[src/rtl/mdu_if.sv]
// Request/response bundle between the issue stage and the sequential multiply/divide unit.
interface mdu_if #(
  parameter int unsigned XLEN = 32
);
  logic            start;
  logic [1:0]      ALUOP;
  logic            instr_25;
  logic [2:0]      func3;
  logic [XLEN-1:0] rs1;
  logic [XLEN-1:0] rs2;
  logic            kill;
  logic            busy;
  logic            done;
  logic [XLEN-1:0] result;

  modport master (
    output start, ALUOP, instr_25, func3, rs1, rs2, kill,
    input  busy, done, result
  );

  modport slave (
    input  start, ALUOP, instr_25, func3, rs1, rs2, kill,
    output busy, done, result
  );
endinterface

[src/rtl/mdu_seq.sv]
// Sequential RV32M-style multiply/divide unit: one shift-add or restoring
// shift-subtract step per cycle on magnitudes, sign fixed up at the end.
module mdu_seq #(
  parameter int unsigned XLEN  = 32,
  parameter int unsigned CNT_W = $clog2(XLEN) + 1
) (
  input  logic clk,
  input  logic rst_n,
  mdu_if.slave bus
);

  localparam int unsigned      PW        = 2 * XLEN;
  localparam logic [CNT_W-1:0] LAST_STEP = CNT_W'(XLEN - 1);
  localparam logic [XLEN-1:0]  INT_MIN   = {1'b1, {(XLEN-1){1'b0}}};

  typedef enum logic [1:0] {IDLE, CALC, FIX, DONE} state_e;

  state_e           state_q, state_d;
  logic [XLEN-1:0]  acc_hi_q, acc_hi_d;
  logic [XLEN-1:0]  acc_lo_q, acc_lo_d;
  logic [XLEN-1:0]  op_b_q, op_b_d;
  logic [XLEN-1:0]  result_q, result_d;
  logic [2:0]       func3_q, func3_d;
  logic             neg_q, neg_d;
  logic [CNT_W-1:0] cnt_q, cnt_d;
  logic             busy_q, done_q;

  logic             accept_c, is_div_c, a_signed_c, b_signed_c;
  logic             a_neg_c, b_neg_c, div_zero_c, div_ovf_c, neg_req_c;
  logic [XLEN-1:0]  abs_a_c, abs_b_c, special_c;

  // Request decode on the raw operands
  assign accept_c   = bus.start && (bus.ALUOP == 2'b10) && bus.instr_25 && !bus.kill;
  assign is_div_c   = bus.func3[2];
  assign a_signed_c = (bus.func3 == 3'b001) || (bus.func3 == 3'b010) ||
                      (bus.func3 == 3'b100) || (bus.func3 == 3'b110);
  assign b_signed_c = (bus.func3 == 3'b001) || (bus.func3 == 3'b100) || (bus.func3 == 3'b110);
  assign a_neg_c    = a_signed_c && bus.rs1[XLEN-1];
  assign b_neg_c    = b_signed_c && bus.rs2[XLEN-1];
  assign abs_a_c    = a_neg_c ? (~bus.rs1 + XLEN'(1)) : bus.rs1;
  assign abs_b_c    = b_neg_c ? (~bus.rs2 + XLEN'(1)) : bus.rs2;
  assign div_zero_c = is_div_c && (bus.rs2 == '0);
  assign div_ovf_c  = is_div_c && b_signed_c && (bus.rs1 == INT_MIN) && (bus.rs2 == '1);
  // Remainder takes the dividend's sign; quotient and product take the xor
  assign neg_req_c  = (bus.func3 == 3'b110) ? a_neg_c : (a_neg_c ^ b_neg_c);
  assign special_c  = div_zero_c ? (bus.func3[1] ? bus.rs1 : '1)
                                 : (bus.func3[1] ? '0 : bus.rs1);

  logic [XLEN:0]   mul_sum_c, div_trial_c, div_diff_c;
  logic [PW-1:0]   prod_c;
  logic [XLEN-1:0] quo_c, rem_c, fix_c;

  // Per-cycle iteration datapath
  assign mul_sum_c   = {1'b0, acc_hi_q} + (acc_lo_q[0] ? {1'b0, op_b_q} : '0);
  assign div_trial_c = {acc_hi_q, acc_lo_q[XLEN-1]};
  assign div_diff_c  = div_trial_c - {1'b0, op_b_q};

  // Sign correction applied in FIX
  assign prod_c = neg_q ? (~{acc_hi_q, acc_lo_q} + PW'(1)) : {acc_hi_q, acc_lo_q};
  assign quo_c  = neg_q ? (~acc_lo_q + XLEN'(1)) : acc_lo_q;
  assign rem_c  = neg_q ? (~acc_hi_q + XLEN'(1)) : acc_hi_q;

  always_comb begin
    fix_c = prod_c[PW-1:XLEN];
    case (func3_q)
      3'b000:         fix_c = prod_c[XLEN-1:0];
      3'b100, 3'b101: fix_c = quo_c;
      3'b110, 3'b111: fix_c = rem_c;
      default:        fix_c = prod_c[PW-1:XLEN];
    endcase
  end

  // Next-state and datapath update
  always_comb begin
    state_d  = state_q;
    acc_hi_d = acc_hi_q;
    acc_lo_d = acc_lo_q;
    op_b_d   = op_b_q;
    result_d = result_q;
    func3_d  = func3_q;
    neg_d    = neg_q;
    cnt_d    = cnt_q;

    if (bus.kill) begin
      state_d = IDLE;
    end else begin
      case (state_q)
        IDLE: begin
          if (accept_c) begin
            func3_d  = bus.func3;
            neg_d    = neg_req_c;
            cnt_d    = '0;
            acc_hi_d = '0;
            acc_lo_d = is_div_c ? abs_a_c : abs_b_c;
            op_b_d   = is_div_c ? abs_b_c : abs_a_c;
            if (div_zero_c || div_ovf_c) begin
              result_d = special_c;
              state_d  = DONE;
            end else begin
              state_d  = CALC;
            end
          end
        end
        CALC: begin
          cnt_d = cnt_q + CNT_W'(1);
          if (func3_q[2]) begin
            if (!div_diff_c[XLEN]) begin
              acc_hi_d = div_diff_c[XLEN-1:0];
              acc_lo_d = {acc_lo_q[XLEN-2:0], 1'b1};
            end else begin
              acc_hi_d = div_trial_c[XLEN-1:0];
              acc_lo_d = {acc_lo_q[XLEN-2:0], 1'b0};
            end
          end else begin
            acc_hi_d = mul_sum_c[XLEN:1];
            acc_lo_d = {mul_sum_c[0], acc_lo_q[XLEN-1:1]};
          end
          if (cnt_q == LAST_STEP) state_d = FIX;
        end
        FIX: begin
          result_d = fix_c;
          state_d  = DONE;
        end
        DONE:    state_d = IDLE;
        default: state_d = IDLE;
      endcase
    end
  end

  always_ff @(posedge clk or negedge rst_n) begin
    if (!rst_n) begin
      state_q  <= IDLE;
      acc_hi_q <= '0;
      acc_lo_q <= '0;
      op_b_q   <= '0;
      result_q <= '0;
      func3_q  <= '0;
      neg_q    <= 1'b0;
      cnt_q    <= '0;
      busy_q   <= 1'b0;
      done_q   <= 1'b0;
    end else begin
      state_q  <= state_d;
      acc_hi_q <= acc_hi_d;
      acc_lo_q <= acc_lo_d;
      op_b_q   <= op_b_d;
      result_q <= result_d;
      func3_q  <= func3_d;
      neg_q    <= neg_d;
      cnt_q    <= cnt_d;
      busy_q   <= (state_d != IDLE);
      done_q   <= (state_d == DONE);
    end
  end

  assign bus.busy   = busy_q;
  assign bus.done   = done_q;
  assign bus.result = result_q;

endmodule

[src/flat_wrapper.sv]
// flat-port wrapper written by rule: the top's interface ports become plain ports
module mdu_seq_flat 
#(
  parameter int unsigned XLEN  = 32,
  parameter int unsigned CNT_W = $clog2(XLEN) + 1
)
  (clk, rst_n, bus_start, bus_ALUOP, bus_instr_25, bus_func3, bus_rs1, bus_rs2, bus_kill, bus_busy, bus_done, bus_result);
  mdu_if #(.XLEN(XLEN)) bus_i ();
  input  logic clk;
  input  logic rst_n;
  input wire logic [$bits(bus_i.start)-1:0] bus_start;
  input wire logic [$bits(bus_i.ALUOP)-1:0] bus_ALUOP;
  input wire logic [$bits(bus_i.instr_25)-1:0] bus_instr_25;
  input wire logic [$bits(bus_i.func3)-1:0] bus_func3;
  input wire logic [$bits(bus_i.rs1)-1:0] bus_rs1;
  input wire logic [$bits(bus_i.rs2)-1:0] bus_rs2;
  input wire logic [$bits(bus_i.kill)-1:0] bus_kill;
  output wire logic [$bits(bus_i.busy)-1:0] bus_busy;
  output wire logic [$bits(bus_i.done)-1:0] bus_done;
  output wire logic [$bits(bus_i.result)-1:0] bus_result;
  assign bus_i.start = bus_start;
  assign bus_i.ALUOP = bus_ALUOP;
  assign bus_i.instr_25 = bus_instr_25;
  assign bus_i.func3 = bus_func3;
  assign bus_i.rs1 = bus_rs1;
  assign bus_i.rs2 = bus_rs2;
  assign bus_i.kill = bus_kill;
  assign bus_busy = bus_i.busy;
  assign bus_done = bus_i.done;
  assign bus_result = bus_i.result;
  mdu_seq #(.XLEN(XLEN), .CNT_W(CNT_W)) u_core (.clk(clk), .rst_n(rst_n), .bus(bus_i));
endmodule
[config.mk]
export PLATFORM = ihp-sg13g2
export DESIGN_NAME = mdu_seq_flat
export DESIGN_NICKNAME = d
export VERILOG_FILES = /design/src/rtl/mdu_if.sv /design/src/rtl/mdu_seq.sv /design/src/flat_wrapper.sv
export SDC_FILE = /design/constraint.sdc
export NUM_CORES = 1
export LEC_CHECK = 0
export BUFFER_PORTS_ARGS = -buffer_cell sg13g2_buf_4
export CAP_MARGIN = 10
export CORE_MARGIN = 20
export CORE_UTILIZATION = 45
export CTS_CLUSTER_SIZE = 5
export DETAILED_ROUTE_END_ITERATION = 8
export SYNTH_ARGS = -nofsm -noshare
export SYNTH_HDL_FRONTEND = slang
export SYNTH_SLANG_ARGS = --single-unit
export TNS_END_PERCENT = 100
[constraint.sdc]
create_clock -name clk -period 4.5 [get_ports clk]
set_input_delay 0 -clock clk [delete_from_list [all_inputs] [get_ports clk]]
set_output_delay 0 -clock clk [all_outputs]
set_load 0.005 [all_outputs]
# == Word level (Yosys, flattened, before mapping) ==
# Cells that the tools add are included.
# word_totals
ff_bits,142
latchBits,0
ram_bits,0
romBits,0
input_bits,74
mem_count,0
# op_classes
addsub,8
n_mul,0
div,0
order_cmp,0
n_eq_ne,18
shift,0
mux,31
bitwise_logic,7
n_reduce_logical,27
# ops
cell,n
two-way mux 32 bit,17
one-hot mux 32 bit (2 select lines),3
adder 32 x 1 -> 32 bit (second input constant),4
NOT 32 bit,4
one-hot mux 32 bit (3 select lines),1
adder 64 x 1 -> 64 bit (second input constant),1
equality test 32 bit (second input constant),2
two-way mux 64 bit,1
NOT 64 bit,1
adder 32 x 33 -> 33 bit,1
subtractor 33 x 32 -> 33 bit,1
logical NOT 32 bit,1
equality test 3 bit (second input constant),6
one-hot mux 6 bit (2 select lines),1
logical AND 1 bit,9
equality test 2 bit (second input constant),4
two-way mux 2 bit,4
one-hot mux 2 bit (4 select lines),1
adder 6 x 1 -> 6 bit (second input constant),1
equality test 6 x 5 -> 1 bit (second input constant),1
logical OR 1 bit,6
two-way mux 6 bit,1
AND reduction 3 bit,2
nonzero test 2 bit,3
other kinds (12),15

# == Depth between registers and ports, before layout ==
# Gate-level depths: netlist (run 1).
# depth
word_depth,12
mapped_depth,21
mapped_depth_nobuf,14

# == Worst setup path before layout (run 1) ==
# Ideal clock, no wire load.
# synth_timing
path_kind,input port to flip-flop
start,in bus_rs1[0]
end,reg u_core.result_q[13] (netlist: u_core.bus.result[13])
setup_ns,0.122
arrival_ns,2.235
path_slack_ns,2.143
stages,19
cell_sequence,buf_8 -> or4_1 -> buf_4 -> nor4_2 -> nand4_1 -> nor2_2 -> nand4_1 -> buf_4 -> or4_1 -> nand2b_2 -> nand2b_2 -> or4_1 -> buf_4 -> o21ai_1 -> a21oi_2 -> buf_8 -> inv_4 -> buf_8 -> mux2_1
# synth_between
elab_chain_len,6
# synth_rtl
item,line,text
from (decl),flat_wrapper.sv:15,input wire logic [$bits(bus_i.rs1)-1:0] bus_rs1;
equality test 32 bit,mdu_seq.sv:43,assign div_ovf_c = is_div_c && b_signed_c && (bus.rs1 == INT_MIN) && (bus.rs2 == '1);
logical AND 1 bit (2 in series),mdu_seq.sv:43,
logical OR 1 bit,mdu_seq.sv:96,if (div_zero_c || div_ovf_c) begin
!= test 2 x 1 -> 1 bit (no source line),--,
AND reduction 4 bit (no source line),--,
to (signal assigned),mdu_seq.sv:147,result_q <= result_d;
to (decl),mdu_seq.sv:22,"logic [XLEN-1:0] result_q, result_d;"
# Every way passes these cells.
# A chain may end at the register's enable or synchronous reset.

# == Final worst setup path (run 1) ==
# layout_timing
start,reg u_core.acc_hi_q[3]
end,reg u_core.acc_hi_q[1]
# layout_between
elab_chain_len,4
# layout_rtl
item,line,text
from (decl),mdu_seq.sv:19,"logic [XLEN-1:0] acc_hi_q, acc_hi_d;"
from (signal assigned),mdu_seq.sv:144,acc_hi_q <= acc_hi_d;
subtractor 33 x 32 -> 33 bit,mdu_seq.sv:56,"assign div_diff_c = div_trial_c - {1'b0, op_b_q};"
two-way mux 32 bit,mdu_seq.sv:107,if (!div_diff_c[XLEN]) begin
two-way mux 32 bit,mdu_seq.sv:106,if (func3_q[2]) begin
one-hot mux 32 bit (2 select lines),mdu_seq.sv:87,case (state_q)
# Every way passes these cells.

==> metrics.txt, run 1 <==
Pwr Density 185 nW/um^2; # DRC 0; total CTS buffers 49; Max Transition Viols Final 0; Core ar. 64800 um^2; Arrival @ worst endpoint ~3.7 ns; Synth Cell Area around 30000 um^2; clk buf depth 3; Core Util, Final 49.4%; Final Hold Viols 0; synthesis-stage register bit count between 100 and 150; CP Data Required Time 4.75 ns; crit path max fanout 8; GR Overflow Total 0; final wirelength around 80000 um; initial antenna violation count 0; row cnt 67; startpoint types flop; H-tree depth 5; RSZ-0062 raised after global routing no; pin count of the biggest net entering global routing 17; violated checks max-fanout violations; top cells by count, synth 343 x o21ai_1, 275 x buf_1, 273 x nand2_1; Vias/cell 7.01; Post-Syn Instances ~2.5k; Tap Count 0; Die Y-Extent slightly below 300 um; hold depth 5; count leader, synth o21ai_1; vias in the first global route 16.8k; # setup viols final 0; Sink Count 142; Die X 296 um; antenna-violating nets left 0; Setup Skew 0.00945 ns; number of max-cap violations 0; vias 17.8k; Final Wtd Congestion between 0.5 and 0.6; final layout net count 2607; Post-CTS Repair Setup Buffers 0; Pleak roughly 2200 nW; Pre-antenna DRT Iters 4; share of layout cells above drive strength 1 6.88%; P&R area growth vs syn 8.15%; die area 87800 um^2; Setup TNS 0 ns; Final Cycle Share 76.5%; Final min period 3.44 ns; wire per inst 30.8 um; synthesized area per cell 12.0 um^2; status finished with violations; Root Driver buf_8; Post-DP HPWL 64200 um; n_diodes 0; global-route wire length before repair 118000 um; Cell variety after synth 38; Setup crit end kind flop; max-fanout violation count 1; GRT Util Overall 11.4%; Worst VDD drop roughly 6.3 mV; Top FF cell, synth dfrbpq_1; initial drt markers 1485; area fraction of the dominant cell type after synthesis between 20% and 30%; Setup Crit Path Kind flop to flop; Initial Utilization between 40% and 50%; Worst-Margin Slew 0.639 ns; fmax 290 MHz; IO Count 108; post-synth net total ~2.5k; Seq/Total Area, Yosys 23.5%; worst skew pair latency 0.38 ns; CTS tree built; cell taking the most area after synthesis dfrbpq_1; top cells by area, synth dfrbpq_1 24%, o21ai_1 11%, xnor2_1 8.0%; # fillers 3924; IO Port Bufs between 100 and 150; relative slew slack between 70% and 80%; Ys Warns 1; r2r worst-path depth 16; Worst-path clk slew 0.03 ns; hold crit path type input pin to flop
==> flip-flops by register name (all words and copies together), names as in the netlist <==
| name | flops |
|---|---|
| u_core.state_q | 2 |
| u_core.cnt_q | 6 |
| u_core.func3_q | 3 |
| u_core.neg_q | 1 |
| u_core.bus.busy | 1 |
| u_core.op_b_q | 32 |
| u_core.bus.result | 32 |
| u_core.acc_hi_q | 32 |
| u_core.bus.done | 1 |
| u_core.acc_lo_q | 32 |
==> cells by family (layout without fill, tap and decap cells) <==
group           after synthesis  count (layout)  share of synthesized area [%]
xor+xnor                    215             215                           10.6
mux                          90              90                           5.52
buf+inv                     452             541                           12.0
compound gates              691             691                           23.1
flops                       142             142                           23.5
simple gates                866             866                           25.3
==> stage by stage <==
stage | instances | power (mW) | setup slack, ns | cell area, um^2 | hold slack [ns]
floorplan | 2456 | 3.80 | 2.14 | 29600 | 0.0970
global placement | 2450 | 4.27 | 1.24 | 29900 | 0.172
detailed placement | 2450 | 4.31 | 1.13 | 29900 | 0.173
CTS | 2545 | 5.88 | 1.12 | 32000 | 0.00190
global route | 2545 | 6.21 | 0.796 | 32000 | 0.00427
finish | 2545 | 5.93 | 1.06 | 32000 | 0.0230
==> timing repair <==
item | 4_1_cts | 5_1_grt
hold buffers | 32 | 0
gates resized for setup | 0 | 0
hold endpoints to repair | 48 | 0
==> final timing paths <==
check                           slack, ns              endpoint               start
worst max-delay path                 1.06    u_core.acc_hi_q[1]  u_core.acc_hi_q[3]
worst min-delay path                 0.02  u_core.bus.result[8]          bus_rs1[8]
worst max register to register       1.06    u_core.acc_hi_q[1]  u_core.acc_hi_q[3]
worst min register to register       0.29      u_core.op_b_q[8]    u_core.op_b_q[8]
max in group asynchronous            2.91      u_core.op_b_q[5]               rst_n
min in group asynchronous            0.20       u_core.cnt_q[4]               rst_n
==> layout make-up <==
type | instances | area [um^2] | area share (%)
inverters | 101 | 572 | 1.79
clock buffers | 49 | 1500 | 4.70
flip-flops and latches | 142 | 6960 | 21.7
repair buffers | 377 | 3800 | 11.9
clock inverters | 14 | 76.2 | 0.238
multi-input cells | 1862 | 19100 | 59.6
==> cells in the final DEF (no fill, tap or decap), drive strengths merged <==
cell and count:
a21o 35, a21oi 189, a221oi 56, a22oi 68, and2 38, and3 8
and4 6, buf 394, dfrbpq 142, dlygate4sd3 32, inv 115, mux2 90
nand2 273, nand2b 41, nand3 68, nand3b 9, nand4 34, nor2 192
nor2b 24, nor3 75, nor4 33, o21ai 343, or2 34, or3 14
or4 17, xnor2 164, xor2 51
==> per-layer routing <==
metal / vias to the layer above / wire length, um / track usage [%]
Metal1: 8626 / - / -
Metal2: 8353 / 36600 / 27.4
Metal3: 860 / 35200 / 18.1
Metal4: 10 / 6450 / 1.01
Metal5: - / 109 / 0.0427
==> where the power goes <==
part,internal [mW],switching [mW],total (mW)
Sequential,2.00,0.220,2.22
Clock,1.06,0.499,1.56
Combinational,0.825,1.32,2.15
==> worst max-delay path: stages, from the launching register on <==
cell      delay [ns]
dfrbpq_1        0.22
nor2b_1         0.17
a221oi_1        0.14
a22oi_1         0.14
a21oi_1         0.10
o21ai_1         0.30
a22oi_1         0.22
o21ai_1         0.36
a221oi_1        0.23
o21ai_1         0.17
a21oi_1         0.12
nor3_1          0.27
buf_1           0.31
buf_1           0.25
nor3_1          0.10
xnor2_1         0.10
o21ai_1         0.09
(Power assumes the default switching activity.)
==> run 2: changes to the inputs <==
clock period = 3.36 ns   (was 4.5 ns; I/O delays follow)
==> metrics.txt, run 2 (same netlist as run 1, synthesis figures left out) <==
Worst-Margin Slew 0.528 ns (-0.111 ns); Die Y-Extent 296 um (unchanged); Sink Count 142 (unchanged); Pleak 2200 nW (-0.78%); family with the most delay on the worst path simple AND/OR/NAND/NOR gates; initial drt markers 1484 (-0.067%); Setup Skew 0.0126 ns (+0.00312 ns); final wirelength 79600 um (+1.6%); CP Data Required Time 3.62 ns (-1.13 ns); crit path max fanout 8 (unchanged); Vias/cell 6.98 (-0.50%); Worst VDD drop 5.72 mV (-9.8%); vias in the first global route 17.1k (+1.7%); Reg area 6960 um^2 (unchanged); status finished with violations; r2r worst-path depth 15 (-1); CP most frequent cell nor4_2; Arrival @ worst endpoint 3.39 ns (-0.30 ns); Final Hold Viols 0 (unchanged); wire length on Metal2 36600 um (about the same); fmax 319 MHz; slowest CP cell dlygate4sd3_1; Reg2Reg Setup Slack 0.32 ns (-0.74 ns); Core ar. 64800 um^2 (unchanged); number of max-cap violations 0 (unchanged); CTS tree built; critical path's largest stage delay 0.37 ns (about the same); relative slew slack 78.9% (+4.4 points); IO Count 108 (unchanged); Setup crit end kind flop; worst skew pair latency 0.38 ns (about the same); CP cell instances dlygate4sd3_1 -> buf_4 -> nor4_2 -> nand4_1 -> nor4_2 -> nand3b_1 -> nor4_2 -> nand3_1 -> or2_1 -> nor4_2 -> buf_1 -> buf_1 -> buf_1 -> nor2_1 -> o21ai_1 -> a22oi_1 -> a21oi_1; crit path buf inv count 5 (+3); Pwr Density 247 nW/um^2 (+33%); # DRC 0 (unchanged); wire per inst 30.9 um (+0.27%); antenna-violating nets left 0 (unchanged); pin count of the biggest net entering global routing 17 (unchanged); GRT Util Overall 11.6% (+0.24 points); hold_ws 0.0312 ns (+0.00823 ns); startpoint types input pin; Tap Count 0 (unchanged); Root Driver buf_8; vias 18.0k (+0.79%); RSZ-0062 raised after global routing no; global-route wire length before repair 120000 um (+1.6%); max layer used Metal5; post-CTS sizing 0 (unchanged); Worst-path clk slew 0.03 ns (about the same); Metal4 wire len 6700 um (+4.0%); hold crit path type input pin to flop; max-fanout violation count 1 (unchanged); total CTS buffers 49 (unchanged); most frequent cells in the layout 343 x o21ai_1, 273 x nand2_1, 253 x buf_1; Setup Crit Path Kind input pin to flop; Initial Utilization 45.6% (unchanged); # fillers 3911 (-0.33%); GR Overflow Total 0 (unchanged); Post-DP HPWL 65200 um (+1.6%); initial antenna violation count 0 (unchanged); n_diodes 0 (unchanged); # setup viols final 0 (unchanged); Core Util, Final 50.0% (+0.62 points); area of the multi-input gates 19100 um^2 (unchanged); row cnt 67 (unchanged); share of layout cells above drive strength 1 6.94% (+0.067 points); Final Cycle Share 93.4%; die area 87800 um^2 (unchanged); commonest non-fill, non-tap cell in the layout o21ai_1; Final Wtd Congestion 0.557 (+0.29%); Max Transition Viols Final 0 (unchanged); IO Port Bufs 107 (unchanged); final layout net count 2640 (+1.3%); Metal3 wire len 36100 um (+2.6%); H-tree depth 5 (unchanged); Final min period 3.14 ns; Pre-antenna DRT Iters 5 (+1); P&R area growth vs syn 9.51%; Setup TNS 0 ns (unchanged); hold depth 4 (-1); clk buf depth 3 (unchanged); Worst path depth 17 (+1); Post-CTS Repair Setup Buffers 0 (unchanged); Die X 296 um (unchanged); violated checks max-fanout violations; CTS Hold Bufs 46 (+44%)
[run 2: cell count changes in the layout (fill, tap and decap cells not counted)]
cell	before	now
buf_2	0	2
buf_1	238	253
dlygate4sd3_1	32	46
buf_8	33	35
[run 2: worst paths after layout]
| path | from | to |
|---|---|---|
| setup / recovery | bus_rs2[0] | u_core.bus.result[6] |
| hold / removal | bus_rs1[12] | u_core.bus.result[12] |
| setup reg to reg | u_core.op_b_q[11] | u_core.acc_hi_q[26] |
| hold reg to reg | u_core.op_b_q[8] | u_core.op_b_q[8] |
| max in group asynchronous | rst_n | u_core.bus.result[24] |
| min in group asynchronous | rst_n | u_core.neg_q |
[run 2: cell type report]
cell class                 instances  share of cell area, %
multi-input combinational       1862                   58.9
sequential                       142                   21.5
timing repair buffer             410                   13.0
clock buffer                      49                   4.64
inverter                         101                   1.76
clock inverter                    14                  0.235
[run 2: worst register-to-register path, stage delays in order (launching register included)]
cell and delay [ns]:
dfrbpq_1 0.27, buf_1 0.18, and2_1 0.15, a22oi_1 0.07, a221oi_1 0.25, nor3_1 0.09
a221oi_1 0.44, o21ai_1 0.22, nand3_1 0.18, nand4_1 0.20, nand4_1 0.22, a21oi_1 0.07
nor4_1 0.20, mux2_1 0.21, nand2_1 0.05, nand3_1 0.11
[run 2: per-stage QoR]
stage	instance area, um^2	power, mW	cells	setup WS, ns
finish	32400	8.01	2578	0.222
global route	32400	8.41	2578	0.0554
CTS	32400	7.95	2578	0.346
detailed placement	30100	5.79	2469	0.302
global placement	30100	5.75	2469	0.401
floorplan	29600	5.09	2456	1.00
[run 2: layer usage]
| metal | GRT usage [%] | vias to the layer above |
|---|---|---|
| Metal1 | - | 8675 |
| Metal3 | 18.8 | 882 |
| Metal2 | 27.7 | 8408 |
| Metal4 | 0.947 | 25 |
| Metal5 | 0 | - |
[run 2: power breakdown]
group | switching, mW | total, mW | internal [mW]
clock | 0.695 | 2.12 | 1.43
combinational | 1.77 | 2.90 | 1.13
sequential | 0.308 | 2.98 | 2.67
total | 2.78 | 8.01 | 5.23
==> run 3: changes to the inputs <==
ABC_AREA = 1   (was unset)
CAP_MARGIN = 15   (was 10)
CORE_MARGIN = unset   (was 20)
==> metrics.txt, run 3 <==
status finished with violations; violated checks max-fanout violations, negative setup slack; count leader, synth nand2_1; Top FF cell, synth dfrbpq_1; commonest non-fill, non-tap cell in the layout buf_1; Die Y-Extent 274 um (-7.5%); post-synth net total 2358 (-6.8%); Final Wtd Congestion 0.574 (+3.1%); clk buf depth 3 (unchanged); Reg2Reg Setup Slack -0.15 ns (-0.47 ns); Final Hold Viols 0 (unchanged); CP Data Required Time 3.62 ns (about the same); Setup Crit Path Kind flop to flop; Pleak 1590 nW (-28%); row cnt 62 (-7.5%); Seq/Total Area, Yosys 27.1% (+3.5 points); synthesized area per cell 11.3 um^2 (-6.5%); total power 10.2 mW (+27%); top cells by area, synth dfrbpq_1 27%, o21ai_1 9.7%, nand2_1 9.2%; final layout net count 3002 (+14%); r2r worst-path depth 38 (+23); initial drt markers 1367 (-7.9%); Gate power share 48.6% (+12 points); IO Port Bufs 107 (unchanged); slowest CP cell dfrbpq_2; max-fanout violation count 1 (unchanged); GRT Util Overall 12.7% (+1.1 points); Synth Cell Area 25700 um^2 (-13%); most frequent cells in the layout 544 x buf_1, 275 x o21ai_1, 267 x nand2_1; Setup Skew 0.00674 ns (-0.00583 ns); # DRC 0 (unchanged); share of layout cells above drive strength 1 13.4% (+6.5 points); H-tree depth 5 (unchanged); vias in the first global route 16.6k (-2.7%); Sink Count 142 (unchanged); global-route wire length before repair 113000 um (-5.9%); wire length on Metal2 35700 um (-2.6%); antenna-violating nets left 0 (unchanged); worst skew pair latency 0.38 ns (about the same); Final min period 3.51 ns (+0.375 ns); Finished Cell Area 34000 um^2 (+4.9%); Tap Count 0 (unchanged); placed cell area 28800 um^2 (-4.3%); crit path max fanout 3 (-5); Ys Warns 1 (unchanged); Vias/cell 6.23 (-11%); hold crit path type input pin to flop; top cells by count, synth 327 x nand2_1, 275 x o21ai_1, 244 x inv_1; final wirelength 77800 um (-2.2%); Sequential Power Share 31.0% (-6.2 points); area fraction of the dominant cell type after synthesis 27.1% (+3.5 points); CTS tree built; Die X 274 um (-7.5%); Pre-antenna DRT Iters 5 (unchanged); Worst-Margin Slew 0.466 ns (-0.0621 ns); fmax 285 MHz (-11%); Cell variety after synth 35 (-7.9%); GR Overflow Total 0 (unchanged); relative slew slack 81.4% (+2.5 points); Pwr Density 300 nW/um^2 (+21%); Post-Place Worst Slack -0.261 ns (-0.563 ns); Max Transition Viols Final 0 (unchanged); total CTS buffers 49 (unchanged); Final Cycle Share 105% (+11 points); initial antenna violation count 0 (unchanged); hold depth 6 (+2); # setup viols final 13 (+13); P_sw 3.85 mW (+39%); startpoint types flop; Setup crit end kind flop; synthesis-stage register bit count 142 (unchanged); Metal3 wire len 35200 um (-2.5%); Worst-path clk slew 0.02 ns (about the same); pin count of the biggest net entering global routing 17 (unchanged); vias 18.3k (+1.8%); switching share of power 37.8% (+3.1 points); Post-DP HPWL 60000 um (-8.0%); cell taking the most area after synthesis dfrbpq_1; Arrival @ worst endpoint 3.77 ns (+0.38 ns); Clk pwr share 20.4% (-6.1 points); CP most frequent cell nand2_1; Core ar. 55900 um^2 (-14%); IO Count 108 (unchanged); Metal4 wire len 6830 um (+1.9%); n_diodes 0 (unchanged); critical path's largest stage delay 0.21 ns (-0.16 ns); Root Driver buf_8; die area 75100 um^2 (-14%); Worst Slack Setup Final -0.154 ns (-0.375 ns); P&R area growth vs syn 32.1%; Post-Syn Instances 2284 (-7.0%); hold_ws 0.0332 ns (+0.00195 ns); Internal 6.35 mW (+21%); RSZ-0062 raised after global routing yes; Initial Utilization 46.0% (+0.35 points); number of max-cap violations 0 (unchanged); wire per inst 26.5 um (-14%); Worst VDD drop 10.8 mV (+89%)
## run 3: cell count changes after synthesis, moves of 33 or more
cell | previous run | this run
a21oi_1 | 187 | 227
a221oi_1 | 56 | 20
and2_1 | 38 | 5
buf_1 | 275 | 153
inv_1 | 97 | 244
mux2_1 | 90 | 9
nand2_1 | 273 | 327
nand3_1 | 68 | 147
o21ai_1 | 343 | 275
xnor2_1 | 164 | 86
xor2_1 | 51 | 18
## run 3: path summary, 6_finish.rpt
kind / startpoint / endpoint
max in group asynchronous: rst_n / u_core.op_b_q[23]
hold / removal: bus_rs1[5] / u_core.bus.result[5]
setup / recovery: u_core.op_b_q[1] / u_core.acc_hi_q[28]
min in group asynchronous: rst_n / u_core.bus.result[4]
setup reg to reg: u_core.op_b_q[1] / u_core.acc_hi_q[28]
hold reg to reg: u_core.cnt_q[4] / u_core.cnt_q[4]
## run 3: per-layer routing
metal	vias up	share of wire, %	track usage (%)
Metal4	22	8.8	1.05
Metal3	932	45	21.1
Metal1	9001	-	-
Metal5	-	0.16	0
Metal2	8359	46	29.8
## run 3: repair_timing
item | CTS | global route
gates resized for setup | 9 | 175
hold buffers | 84 | 0
setup buffers | 93 | 156
pin swaps | 4 | 81
hold endpoints to repair | 82 | 0
setup endpoints to repair | 13 | 74
## run 3: cell families after synthesis
group | after synthesis | share of synthesized area, %
flops | 142 | 27.1
compound gates | 645 | 24.3
buf+inv | 450 | 12.0
mux | 9 | 0.635
xor+xnor | 104 | 5.87
simple gates | 934 | 30.2
## run 3: through the flow
step,TNS [ns],cells,util (%)
final,-0.670,2940,60.8
after CTS,-0.0456,2829,58.0
after global placement,-4.50,2589,51.4
after global routing,-10.67,2940,60.8
after floorplan,0,2284,-
after detailed placement,-8.05,2589,51.4
## run 3: power by group through the flow
stage               clock network, mW  logic (mW)  registers, mW
floorplan                           0        2.89           2.92
global placement                    0        3.94           3.16
detailed placement                  0        4.00           3.17
CTS                              2.08        4.30           3.15
global route                     2.16        5.40           3.21
finish                           2.08        4.96           3.16
## run 3: worst max-delay path: cells and delay by family, from the launching register on
kind                   cells  cell delay, ns
DFF                        1            0.21
AOI/OAI and AO/OA          3            0.30
buffers and inverters      3            0.22
and+or+nand+nor           32            2.65
## run 3: final cells by class
type / instances / area (um^2)
sequential: 142 / 6960
timing repair buffer: 789 / 7850
clock buffer: 49 / 1500
fill: 3103 / 21900
multi-input combinational: 1692 / 16100
inverter: 254 / 1480
clock inverter: 14 / 76.2
